$ cat src/rtl/regbank.sv
// rtl/regbank.sv - byte/pair register bank with pair load/inc/dec and pair-zero flag
module regbank #(
  parameter int DATASIZE = 8,
  parameter int REGCOUNT = 8,
  parameter int ADDRSIZE = 3
) (
  input  logic                    clk,
  input  logic                    rst,
  input  logic                    wenb,
  input  logic [ADDRSIZE-1:0]     waddr,
  input  logic [DATASIZE-1:0]     wdata,
  input  logic                    penb,
  input  logic [ADDRSIZE-2:0]     paddr,
  input  logic [1:0]              pmode,
  input  logic [2*DATASIZE-1:0]   pdata,
  input  logic [ADDRSIZE-1:0]     raddr0,
  input  logic [ADDRSIZE-1:0]     raddr1,
  output logic [DATASIZE-1:0]     rdata0,
  output logic [DATASIZE-1:0]     rdata1,
  input  logic [ADDRSIZE-2:0]     rpaddr,
  output logic [2*DATASIZE-1:0]   rpdata,
  output logic                    pzero
);

  localparam int PW = 2 * DATASIZE;

  logic [DATASIZE-1:0] regs [REGCOUNT];
  logic [PW-1:0]       pcur;
  logic [PW-1:0]       pres;
  logic                pact;

  // Pair result is formed on the full 2*DATASIZE word so carry/borrow crosses bytes.
  always_comb begin
    pcur = {regs[{paddr, 1'b0}], regs[{paddr, 1'b1}]};
    pres = pcur;
    pact = 1'b0;
    if (penb) begin
      case (pmode)
        2'b00:   begin pres = pdata;          pact = 1'b1; end
        2'b01:   begin pres = pcur + 1'b1;    pact = 1'b1; end
        2'b10:   begin pres = pcur - 1'b1;    pact = 1'b1; end
        default: begin pres = pcur;           pact = 1'b0; end
      endcase
    end
  end

  // Byte write takes priority over the pair result for its own byte.
  always_ff @(posedge clk or negedge rst) begin
    if (!rst) begin
      for (int i = 0; i < REGCOUNT; i++) begin
        regs[i] <= '0;
      end
      pzero <= 1'b0;
    end else begin
      for (int i = 0; i < REGCOUNT; i++) begin
        if (wenb && (waddr == ADDRSIZE'(i))) begin
          regs[i] <= wdata;
        end else if (pact && (paddr == (ADDRSIZE-1)'(i >> 1))) begin
          regs[i] <= i[0] ? pres[DATASIZE-1:0] : pres[PW-1:DATASIZE];
        end
      end
      if (pact) begin
        pzero <= (pres == '0);
      end
    end
  end

  assign rdata0 = regs[raddr0];
  assign rdata1 = regs[raddr1];
  assign rpdata = {regs[{rpaddr, 1'b0}], regs[{rpaddr, 1'b1}]};

endmodule

$ cat config.mk
export PLATFORM = asap7
export DESIGN_NAME = regbank
export DESIGN_NICKNAME = d
export VERILOG_FILES = /design/src/rtl/regbank.sv
export SDC_FILE = /design/constraint.sdc
export NUM_CORES = 1
export LEC_CHECK = 0
export BUFFER_PORTS_ARGS = -buffer_cell BUFx2_ASAP7_75t_R
export CAP_MARGIN = 40
export CORE_MARGIN = 1
export CORE_UTILIZATION = 35
export CORNER = TC
export DETAILED_ROUTE_END_ITERATION = 7
export SETUP_SLACK_MARGIN = 40.0
export SYNTH_ARGS = -nofsm -noshare
export SYNTH_HDL_FRONTEND = slang
export SYNTH_SLANG_ARGS = --single-unit
export TNS_END_PERCENT = 100
$ cat constraint.sdc
# times in ps, capacitances in fF
create_clock -name clk -period 720 [get_ports clk]
set_clock_uncertainty 10 [all_clocks]
set_input_delay 72 -clock clk [delete_from_list [all_inputs] [get_ports clk]]
set_output_delay 72 -clock clk [all_outputs]
set_load 3 [all_outputs]
Word level (Yosys, flattened, before mapping)
Cells that the tools add are included.
Cells by class
  $add $sub $neg: 2
  order comparisons: 6
  equality and inequality tests: 12
  muxes and demuxes: 38
  bitwise operators: 6
  reduce and logical (&&, ||, !) cells: 25
Operator list (count)
  $mux 8: 28
  $bmux 8 s3: 6
  $pmux 16 s3: 1
  $ge 4x4->1 const B: 6
  $not 3->4: 6
  $add 16x1->16 const B: 1
  $logic_not 16->1: 1
  $mux 16: 1
  $reduce_bool 2->1: 8
  $sub 16x1->16 const B: 1
  $eq 3x3->1 const B: 4
  $logic_and 1x1->1: 12
  $eq 2x2->1 const B: 3
  $eq 3x2->1 const B: 2
  $eq 2x1->1 const B: 2
  $logic_not 2->1: 2
  $eq 3x1->1 const B: 1
  $logic_not 3->1: 1
  $reduce_or 3->1: 1
  $mux 1: 2
Storage, ports and cells
  register bits: 65
  input port bits: 43
  output and inout bits: 33
  logic and storage cells: 98

Longest topological paths before layout
Gate-level depths: netlist of the first run.
  word-level depth: 9
  depth in mapped cells: 16

Least setup slack after synthesis of the first run
Ideal clock, no wire load.
  path type: in2reg
  from: input port pmode[0]
  to: register pzero
  library setup time: 24.4 ps
  arrival: 580.9 ps
  data required time: 685.6 ps
  slack: 104.7 ps
  stages: 16
  path buffers: 3
  cell sequence: BUFx2 -> INVx2 -> NAND2x2 -> INVx1 -> BUFx2 -> BUFx2 -> FAx1 -> INVx1 -> OR5x1 -> OA33x2 -> OR4x1 -> OA31x2 -> AND4x2 -> OR4x1 -> OR5x1 -> OAI21x1
Between the ends
  word-level cells in the longest chain between the ends: 4
  elaborated cells between the ends (all ways): 9
  those cells by class: 2 x eq/ne; 4 x mux; 3 x reduce/logical
RTL lines
  start, declared: line 14  | input logic [1:0] pmode,
  $eq 2x2->1, or another cell as far along: line 38  | case (pmode)
  $pmux 16 s3 / $reduce_or 3->1 (equally long branches)
  $mux 16 / $mux 1 (equally long branches): line 37, 38
  $logic_not 16->1 / $mux 1 (equally long branches): line 63, 37
  end signal, assigned: line 63  | pzero <= (pres == '0);
  end, declared: line 22  | output logic pzero
Parallel ways exist; a longest one is shown, timed or not.
A chain may end at the register's enable or synchronous reset.

Final worst setup path of the first run
  from: register regs[1] in the netlist's numbering
  to: register pzero
Between the ends
  word-level cells in the longest chain between the ends: 7
  elaborated cells between the ends (all ways): 11
  those cells by class: 2 x add/sub; 8 x mux; 1 x reduce/logical
RTL lines
  start, declared: line 27  | logic [DATASIZE-1:0] regs [REGCOUNT];
  start signal, assigned by index: line 57  | regs[i] <= wdata;
  start signal, assigned by index: line 59  | regs[i] <= i[0] ? pres[DATASIZE-1:0] : pres[PW-1:DATASIZE];
  $bmux 8 s3: line 34  | pcur = {regs[{paddr, 1'b0}], regs[{paddr, 1'b1}]};
  $mux 8 (not written as such) (2 in series): line 34
  $sub 16x1->16 / $add 16x1->16 (equally long branches): line 41, 40
  $pmux 16 s3: line 38
  $mux 16 *: line 37  | if (penb) begin
  $logic_not 16->1 *: line 63
Every way passes the cells marked *; elsewhere a longest branch is shown, timed or not. The select of a mux whose other input is x is not followed.

==> results.py, run 1 <==
metrics = {
    "sta": {
        "post-route-period-util_pct": 85.89,
        "fmax_ghz": 1.617,
        "fin_setup_tns_ps": 0,
        "maxSlewViolCount": 0,
        "rsz0062_at_grt": "no",
        "setup_viol": 0,
        "final-hold-violation-count": 0,
        "setup_ws_ps": 101.6,
        "max_slew_margin_pct": 24.93,
        "fin_crit_ps": 618.4,
        "tightest_slew_ps": 240.2,
    },
    "final_layout": {
        "n_fill_cell": 1703,
        "nets": 1112,
        "syn2layout_area_growth_pct": 7.037,
        "layout_commonest_cell": "NAND2x1",
        "multi_input_area_um2": 78.95,
        "layout-drive-gt1-share_pct": 35.69,
        "regArea_um2": 24.64,
        "final_cell_mix": "158 x NAND2x1, 138 x OA211x2, 137 x AO21x1",
        "antennaDiodeCount": 0,
    },
    "cts": {
        "clk_pin_slew_worst_paths_ps": 22,
        "clock_path_buffers": 2,
        "clk_latency_ps": 63,
        "clkSinkCount": 65,
        "cts_setup_buffers": 0,
        "htree_levels": 3,
        "cts_root_buf": "BUFx4",
        "holdBufCountCts": 0,
        "post_cts_resized": 0,
        "cts_tree": "done",
        "numCtsBuffers": 9,
    },
    "yosys": {
        "ys_warn_count": 1,
        "syn_inst": 998,
        "synth_seq_area_share_pct": 21.66,
        "synth_comb_area_leader": "compound AO/OA/AOI/OAI gates",
        "synth-xor-area-share_pct": 0.5640,
        "synth_top_cell_area_share_pct": 21.66,
        "synth.largest_area_cell": "DFFASRHQNx1",
        "synthAdderAreaFrac_pct": 0.1795,
        "synth-compound-area-share_pct": 39.53,
        "ys_top_cells_by_area": "DFFASRHQNx1 22%, OA211x2 14%, NAND2x1 12%",
        "ys_ff_latch": 65,
        "yosys.area_share.simple_pct": 29.14,
        "netlist_area_um2": 113.7,
        "synth_area_per_cell_um2": 0.1140,
        "synth_cell_type_count": 42,
    },
    "worst_setup_path": {
        "cp.required_ps": 756,
        "critical_path_arrival_ps": 654,
        "slowest_delay_ps": 90,
        "end_kind": "flop",
        "crit_type": "reg -> reg",
        "cpMaxStageDelayCell": "DFFASRHQNx1",
        "setup.worst_path.start": "regs[1]$_DFFE_PN0P_",
        "cp_cell_sequence": "NAND2x1 > OA211x2 > NOR2x1 > INVx2 > FAx1 > INVx1 > OR5x1 > OA33x2 > OR4x1 > OA31x2 > AND4x2 > OR4x1 > OR5x1 > OAI21x1",
        "r2r-start": "regs[1]$_DFFE_PN0P_",
        "cp-start-kind": "flop",
        "path_max_fanout": 10,
    },
    "die": {
        "die_h_um": 20.03,
        "coreArea_um2": 320.4,
        "io_pins": 76,
        "start_util_pct": 35.49,
        "dieArea_um2": 401.0,
        "num_rows": 66,
        "die_width_um": 20.03,
    },
    "detailed_routing": {
        "drt_pass1_iterations": 6,
        "dr_total_vias": 10485,
        "routed_wl_mm": 3.742,
        "drcViolationCount": 0,
        "ant_nets": 0,
        "wl_per_cell_um": 3.105,
        "drt_iter0_markers": 381,
        "viasPerCell": 8.701,
    },
    "power_and_ir_drop": {
        "p_per_area_nw_per_um2": 4825,
        "p_leak_nw": 81.64,
        "ir_worst_vdd_uv": 1275,
    },
    "flow_run": {
        "drv_cap": 0,
    },
    "global_routing": {
        "grt_pass1_wl_mm": 5.374,
        "grt_pass1_vias": 8649,
        "grt_max_degree": 47,
        "grt_use_total_pct": 10.85,
        "grt_overflow": 0,
    },
    "placement": {
        "gp_congestion": 0.6281,
        "dp_hpwl_mm": 2.780,
        "port_buffers": 75,
        "post-place-ws_ps": 57.51,
    },
    "hold_path": {
        "min_path_type": "in -> async",
    },
    "run_status": {
        "status": "finished, final reports clean",
    },
}
-- cell usage after synthesis, drive strengths merged --
library cell / count
AND5: 6
AOI22: 1
OR2: 10
OA222: 2
AND4: 8
OA31: 4
OA22: 3
OA33: 1
XNOR2: 4
NAND3: 2
DFFASRHQN: 65
TIEHI: 1
OR3: 46
OAI21: 9
AO22: 4
AO211: 10
AOI21: 13
BUF: 89
OA221: 2
INV: 69
OR5: 8
OA21: 60
NOR2: 47
NAND2: 159
AOI221: 4
OR4: 17
AOI211: 3
OA211: 138
AND3: 19
AO32: 6
AO221: 6
FA: 1
AO21: 137
NOR3: 1
AND2: 43
-- cell type report --
type                            instances  share of cell area (%)
Inverter                               69                   2.515
Clock inverter                          1                 0.05988
Timing Repair Buffer                   84                   5.425
Multi-Input combinational cell        774                   64.85
Tap cell                              132                   3.162
Clock buffer                           15                   1.413
Tie cell                               65                   2.335
Sequential cell                        65                   20.24
-- logic make-up (layout without fill, tap and decap cells) --
| family | Yosys count | in the layout |
|---|---|---|
| fa+ha+maj | 1 | 1 |
| compound gates | 403 | 403 |
| flops | 65 | 65 |
| xor+xnor | 4 | 4 |
| other cells | 1 | 65 |
| simple gates | 366 | 366 |
| buf+inv | 158 | 169 |
-- registers in the layout, summed over array words and instances, names as in the netlist --
register  cells
pzero         1
regs         64
-- per-layer routing --
metal  up-vias  routed length (um)  track usage [%]
M3         910                1809            21.94
M2        5791                1370            25.95
M5           6                 105            2.286
M1        3682                   -                -
M4          92                 443            2.200
M6           4                   3          0.04683
M7           -                  11           0.2648
-- report_power, final --
group / total [mW] / internal (mW) / switching (mW)
combinational: 0.325 / 0.161 / 0.164
sequential: 0.181 / 0.132 / 0.0494
clock: 0.0813 / 0.0432 / 0.0382
-- critical path, delay by kind of cell, from the launching register on --
| kind | cells | cell delay, ps |
|---|---|---|
| compound gates | 4 | 128 |
| flops | 1 | 90 |
| buf+inv | 2 | 75 |
| fa+ha+maj | 1 | 41 |
| simple gates | 7 | 253 |
-- metrics by stage --
stage / cell area (um^2) / power [mW] / instances / utilization, % / hold slack (ps)
CTS: 121.7 / 0.5829 / 1205 / 37.99 / 16.63
global route: 121.7 / 0.6031 / 1205 / 37.99 / 15.58
global placement: 119.5 / 0.5013 / 1188 / 37.30 / 69.28
detailed placement: 120.0 / 0.5027 / 1189 / 37.43 / 68.76
finish: 121.7 / 0.5874 / 1205 / 37.99 / 16.20
floorplan: 116.5 / 0.4442 / 1062 / - / 40.84
-- path summary, 6_finish.rpt --
| path | to | slack, ps | cells past startpoint |
|---|---|---|---|
| min | regs[36]$_DFFE_PN0P_ | 16 | 2 |
| max reg2reg | pzero$_DFFE_PN0P_ | 102 | 14 |
| min in group clk | regs[36]$_DFFE_PN0P_ | 33 | 2 |
| min reg2reg | pzero$_DFFE_PN0P_ | 69 | 3 |
| max | pzero$_DFFE_PN0P_ | 102 | 14 |
| max in group asynchronous | regs[11]$_DFFE_PN0P_ | 600 | 3 |
Power figures use the tool's default switching activity.
==> inputs of run 2 (changes only) <==
--- a/config.mk
+++ b/config.mk
@@ -11,6 +11,7 @@
 export CORE_UTILIZATION = 35
 export CORNER = TC
 export DETAILED_ROUTE_END_ITERATION = 7
+export REMOVE_ABC_BUFFERS = 1
 export SETUP_SLACK_MARGIN = 40.0
 export SYNTH_ARGS = -nofsm -noshare
 export SYNTH_HDL_FRONTEND = slang
==> constraint.sdc (replaced) <==
# times in ps, capacitances in fF
create_clock -name clk -period 660 [get_ports clk]
set_clock_uncertainty 10 [all_clocks]
set_input_delay 66 -clock clk [delete_from_list [all_inputs] [get_ports clk]]
set_output_delay 66 -clock clk [all_outputs]
set_load 3 [all_outputs]
==> results.py, run 2 (synthesis results as in run 1) <==
metrics = {
    "run_status": {
        "status": "finished, final reports clean",
    },
    "worst_setup_path": {
        "path_max_fanout": 6,
        "cp_top_family": "simple AND/OR/NAND/NOR gates",
        "critical_path_cell_count": 14,
        "crit_type": "reg -> reg",
        "cpMaxStageDelayCell": "DFFASRHQNx1",
        "critPathBufInv": 2,
        "end_kind": "flop",
        "cp_cell_sequence": "NAND2x1 > OA211x2 > NOR2x2 > INVx2 > FAx1 > INVx1 > OR5x1 > OA33x2 > OR4x1 > OA31x2 > AND4x2 > OR4x1 > OR5x1 > OAI21x1",
        "cp.required_ps": 696,
        "slowest_delay_ps": 89,
        "critical_path_arrival_ps": 609,
        "cp-start-kind": "flop",
        "reg2reg_depth": 14,
    },
    "cts": {
        "clk_latency_ps": 65,
        "post_cts_resized": 0,
        "clkSinkCount": 65,
        "clk_pin_slew_worst_paths_ps": 23,
        "cts_root_buf": "BUFx4",
        "cts_setup_buffers": 0,
        "holdBufCountCts": 0,
        "cts_tree": "done",
        "htree_levels": 3,
        "numCtsBuffers": 9,
        "clock_path_buffers": 2,
    },
    "detailed_routing": {
        "wl_m3_mm": 1.758,
        "viasPerCell": 8.769,
        "ant_nets": 0,
        "wl_m4_um": 389,
        "wl_per_cell_um": 3.012,
        "drt_iter0_markers": 384,
        "drcViolationCount": 0,
        "wl_m2_mm": 1.361,
        "drt_pass1_iterations": 4,
        "dr_total_vias": 10575,
        "routed_wl_mm": 3.633,
    },
    "final_layout": {
        "top_regs": "regs (64), pzero (1)",
        "layout-drive-gt1-share_pct": 35.75,
        "antennaDiodeCount": 0,
        "finalInstanceArea_um2": 121.8,
        "syn2layout_area_growth_pct": 7.050,
        "fin_util_pct": 38.00,
        "regMostFlops": "regs",
        "largest_reg_flops": 64,
        "final_cells": 1206,
        "layout_commonest_cell": "NAND2x1",
        "nets": 1113,
        "n_fill_cell": 1691,
        "final_cell_mix": "158 x NAND2x1, 138 x OA211x2, 137 x AO21x1",
    },
    "power_and_ir_drop": {
        "p_per_area_nw_per_um2": 5223,
        "p_leak_nw": 81.61,
        "ir_worst_vdd_uv": 1106,
    },
    "sta": {
        "setup_viol": 0,
        "max_slew_margin_pct": 17.64,
        "rsz0062_at_grt": "no",
        "post-route-period-util_pct": 86.84,
        "final-hold-violation-count": 0,
        "fin_crit_ps": 573.1,
        "fmax_ghz": 1.745,
        "maxSlewViolCount": 0,
        "tightest_slew_ps": 263.6,
        "fin_setup_tns_ps": 0,
    },
    "global_routing": {
        "grt_pass1_wl_mm": 5.199,
        "grt_overflow": 0,
        "grt_max_degree": 54,
        "grt_pass1_vias": 8720,
        "grt_use_total_pct": 10.49,
    },
    "placement": {
        "dp_hpwl_mm": 2.674,
        "post_dp_cell_area_um2": 120.0,
        "gp_congestion": 0.6082,
        "port_buffers": 75,
        "dp.cells": 1190,
    },
    "hold_path": {
        "min_path_type": "in -> async",
    },
    "die": {
        "num_rows": 66,
        "die_width_um": 20.03,
        "io_pins": 76,
        "die_h_um": 20.03,
        "start_util_pct": 35.49,
        "coreArea_um2": 320.4,
        "dieArea_um2": 401.0,
    },
    "flow_run": {
        "drv_cap": 0,
    },
}
run 2: where the power goes:
| part | internal (mW) | total [mW] | switching, mW |
|---|---|---|---|
| Combinational | 0.176 | 0.353 | 0.177 |
| Clock | 0.0459 | 0.0899 | 0.0440 |
| Sequential | 0.143 | 0.193 | 0.0498 |
| Total | 0.365 | 0.636 | 0.271 |
run 2: final cells by class:
class                      instances  area [um^2]  area share [%]
sequential                        65        24.64           20.24
inverter                          69        3.062           2.515
clock buffer                      15        1.691           1.389
multi-input combinational        774        78.95           64.84
clock inverter                     1      0.08748         0.07185
tap                              132        3.849           3.161
timing repair buffer              85        6.634           5.448
tie                               65        2.843           2.335
run 2: final timing paths:
path / from / to / slack, ps
worst min register to register: pzero$_DFFE_PN0P_ / pzero$_DFFE_PN0P_ / 68
min in group clk: wdata[5] / regs[37]$_DFFE_PN0P_ / 22
worst min-delay path: rst / regs[36]$_DFFE_PN0P_ / 21
max in group asynchronous: rst / regs[42]$_DFFE_PN0P_ / 525
worst max register to register: regs[16]$_DFFE_PN0P_ / pzero$_DFFE_PN0P_ / 87
worst max-delay path: regs[16]$_DFFE_PN0P_ / pzero$_DFFE_PN0P_ / 87
run 2: layer usage:
| layer | vias to the layer above | track usage (%) | part of all wire, % |
|---|---|---|---|
| M1 | 3684 | - | - |
| M2 | 5889 | 24.87 | 37 |
| M3 | 883 | 21.13 | 48 |
| M4 | 115 | 2.056 | 11 |
| M5 | 2 | 2.729 | 3.2 |
| M6 | 2 | 0.01561 | 0 |
| M7 | - | 0.2091 | 0.22 |
run 2: stage by stage:
stage / total power, mW / setup slack (ps) / hold slack (ps)
after floorplan: 0.4581 / 15.54 / 34.84
after detailed placement: 0.5418 / 63.32 / 67.23
final: 0.6359 / 86.88 / 21.15
after CTS: 0.6296 / 93.35 / 22.85
after global routing: 0.6528 / 74.20 / 20.72
after global placement: 0.5403 / 70.47 / 65.19
==> inputs of run 3 (changes only) <==
==> constraint.sdc (replaced) <==
# times in ps, capacitances in fF
create_clock -name clk -period 561 [get_ports clk]
set_clock_uncertainty 10 [all_clocks]
set_input_delay 56.1 -clock clk [delete_from_list [all_inputs] [get_ports clk]]
set_output_delay 56.1 -clock clk [all_outputs]
set_load 3 [all_outputs]
==> results.py, run 3 (synthesis results as in run 1) <==
metrics = {
    "run_status": {
        "status": "finished, final reports clean",
    },
    "worst_setup_path": {
        "critPathBufInv": 4,
        "cpMaxStageDelayCell": "DFFASRHQNx1",
        "ff2ff_setup_slack_ps": 56,
        "slowest_delay_ps": 63,
        "cp-start-kind": "flop",
        "r2r-start": "regs[32]$_DFFE_PN0P_",
        "critical_path_arrival_ps": 554,
        "crit_type": "reg -> reg",
        "rr_endpoint": "regs[44]$_DFFE_PN0P_",
        "end_kind": "flop",
        "cp_top_family": "compound AO/OA/AOI/OAI gates",
        "cp_cell_sequence": "INVx1 > OA211x2 > NOR2x2 > INVx2 > FAx1 > INVx1 > OR5x1 > OA33x2 > AO32x1 > AND3x1 > OA21x2 > OR3x1 > BUFx3 > OA211x2 > AO21x1",
        "reg2reg_depth": 15,
        "cp.required_ps": 610,
        "path_max_fanout": 4,
    },
    "power_and_ir_drop": {
        "share_seq_of_total_power_pct": 29.1,
        "p_comb_share_pct": 56.6,
        "power.switching_mw": 0.3197,
        "p_per_area_nw_per_um2": 6133,
        "p_leak_nw": 85.95,
        "power_frac_clock_pct": 14.3,
        "switching_share_pct": 41.70,
        "power.total_mw": 0.7666,
        "ir_worst_vdd_uv": 1296,
        "intPower_mw": 0.4468,
    },
    "flow_run": {
        "drv_cap": 0,
    },
    "placement": {
        "post_dp_cell_area_um2": 122.7,
        "port_buffers": 75,
        "gp_congestion": 0.6369,
        "dp_hpwl_mm": 2.695,
    },
    "detailed_routing": {
        "routed_wl_mm": 3.620,
        "drt_iter0_markers": 235,
        "viasPerCell": 8.562,
        "wl_per_cell_um": 2.924,
        "ant_nets": 0,
        "drt_pass1_iterations": 4,
        "drcViolationCount": 0,
        "dr_total_vias": 10600,
    },
    "die": {
        "num_rows": 66,
        "start_util_pct": 35.49,
        "die_width_um": 20.03,
        "die_h_um": 20.03,
        "coreArea_um2": 320.4,
        "io_pins": 76,
        "dieArea_um2": 401.0,
    },
    "global_routing": {
        "grt_use_m2_pct": 25.22,
        "busiest_layer": "M2",
        "grt_max_degree": 46,
        "grt_pass1_wl_mm": 5.263,
        "grt_use_total_pct": 10.54,
        "gr-usage-m4_pct": 1.882,
        "grt_overflow": 0,
        "grt_pass1_vias": 8860,
        "m3_usage_pct": 21.34,
    },
    "cts": {
        "cts_root_buf": "BUFx4",
        "clock_path_buffers": 2,
        "clk_pin_slew_worst_paths_ps": 24,
        "cts_tree": "done",
        "numCtsBuffers": 9,
        "clkSinkCount": 65,
        "clk_latency_ps": 64,
        "htree_levels": 3,
        "post_cts_resized": 0,
        "holdBufCountCts": 0,
    },
    "final_layout": {
        "finalInstanceArea_um2": 125.0,
        "top_regs": "regs (64), pzero (1)",
        "antennaDiodeCount": 0,
        "largest_reg_flops": 64,
        "layout-drive-gt1-share_pct": 37.61,
        "regMostFlops": "regs",
        "final_cell_mix": "158 x NAND2x1, 138 x OA211x2, 137 x AO21x1",
        "layout_commonest_cell": "NAND2x1",
        "nets": 1145,
        "syn2layout_area_growth_pct": 9.895,
    },
    "sta": {
        "fmax_ghz": 1.979,
        "rsz0062_at_grt": "no",
        "setup_viol": 0,
        "post-route-period-util_pct": 90.09,
        "maxSlewViolCount": 0,
        "tightest_slew_ps": 215.4,
        "max_slew_margin_pct": 32.68,
        "fin_crit_ps": 505.4,
        "final-hold-violation-count": 0,
    },
    "hold_path": {
        "min_path_type": "in -> async",
    },
}
run 3: routing by layer:
layer	wire length, um	up-vias
M1	-	3748
M2	1361	5842
M6	0	2
M7	1	-
M4	411	93
M5	106	2
M3	1738	913
run 3: cell type report:
type	count	area (um^2)
flip-flops and latches	65	24.64
well taps	132	3.849
clock buffers	15	1.793
clock inverters	1	0.07290
tie cells	65	2.843
fillers	1689	195.4
repair buffers	117	9.783
inverters	69	3.062
multi-input cells	774	78.95
run 3: power groups by stage:
stage | sequential (mW) | combinational [mW] | clock (mW)
6_report | 0.223 | 0.434 | 0.110
5_1_grt | 0.224 | 0.449 | 0.113
4_1_cts | 0.223 | 0.424 | 0.109
3_5_place_dp | 0.226 | 0.422 | 0
3_3_place_gp | 0.226 | 0.420 | 0
2_1_floorplan | 0.215 | 0.324 | 0
run 3: repair_timing:
item                                    in CTS  in global routing
hold endpoints to repair                     0                  0
setup buffers                                0                  5
endpoints found under the setup margin       0                  5
run 3: how the worst max path moves through the flow:
| stage | endpoint | slack (ps) | startpoint | cells after the start |
|---|---|---|---|---|
| after floorplan | pzero$_DFFE_PN0P_ | -74 | pmode[0] | 13 |
| after global placement | pzero$_DFFE_PN0P_ | 29 | paddr[1] | 12 |
| after detailed placement | pzero$_DFFE_PN0P_ | 25 | paddr[1] | 12 |
| after CTS | pzero$_DFFE_PN0P_ | 48 | regs[16]$_DFFE_PN0P_ | 14 |
| after global routing | regs[28]$_DFFE_PN0P_ | 41 | regs[32]$_DFFE_PN0P_ | 15 |
| final | regs[44]$_DFFE_PN0P_ | 56 | regs[32]$_DFFE_PN0P_ | 15 |
run 3: worst register-to-register path, stage by stage, from the launching register on:
cell and delay [ps]:
DFFASRHQNx1 63, INVx1 24, OA211x2 45, NOR2x2 16, INVx2 12, FAx1 28
INVx1 22, OR5x1 41, OA33x2 40, AO32x1 42, AND3x1 24, OA21x2 23
OR3x1 33, BUFx3 24, OA211x2 33, AO21x1 23
run 3: stage by stage:
step	hold slack (ps)	cells	util (%)	TNS [ps]	setup WS (ps)
final	5.387	1238	39.01	0	55.58
after global routing	4.923	1238	39.01	0	41.46
after CTS	10.07	1233	38.87	0	48.06
after detailed placement	69.73	1217	38.29	0	24.98
after global placement	70.71	1215	38.09	0	28.78
after floorplan	24.94	973	-	-330.0	-73.56
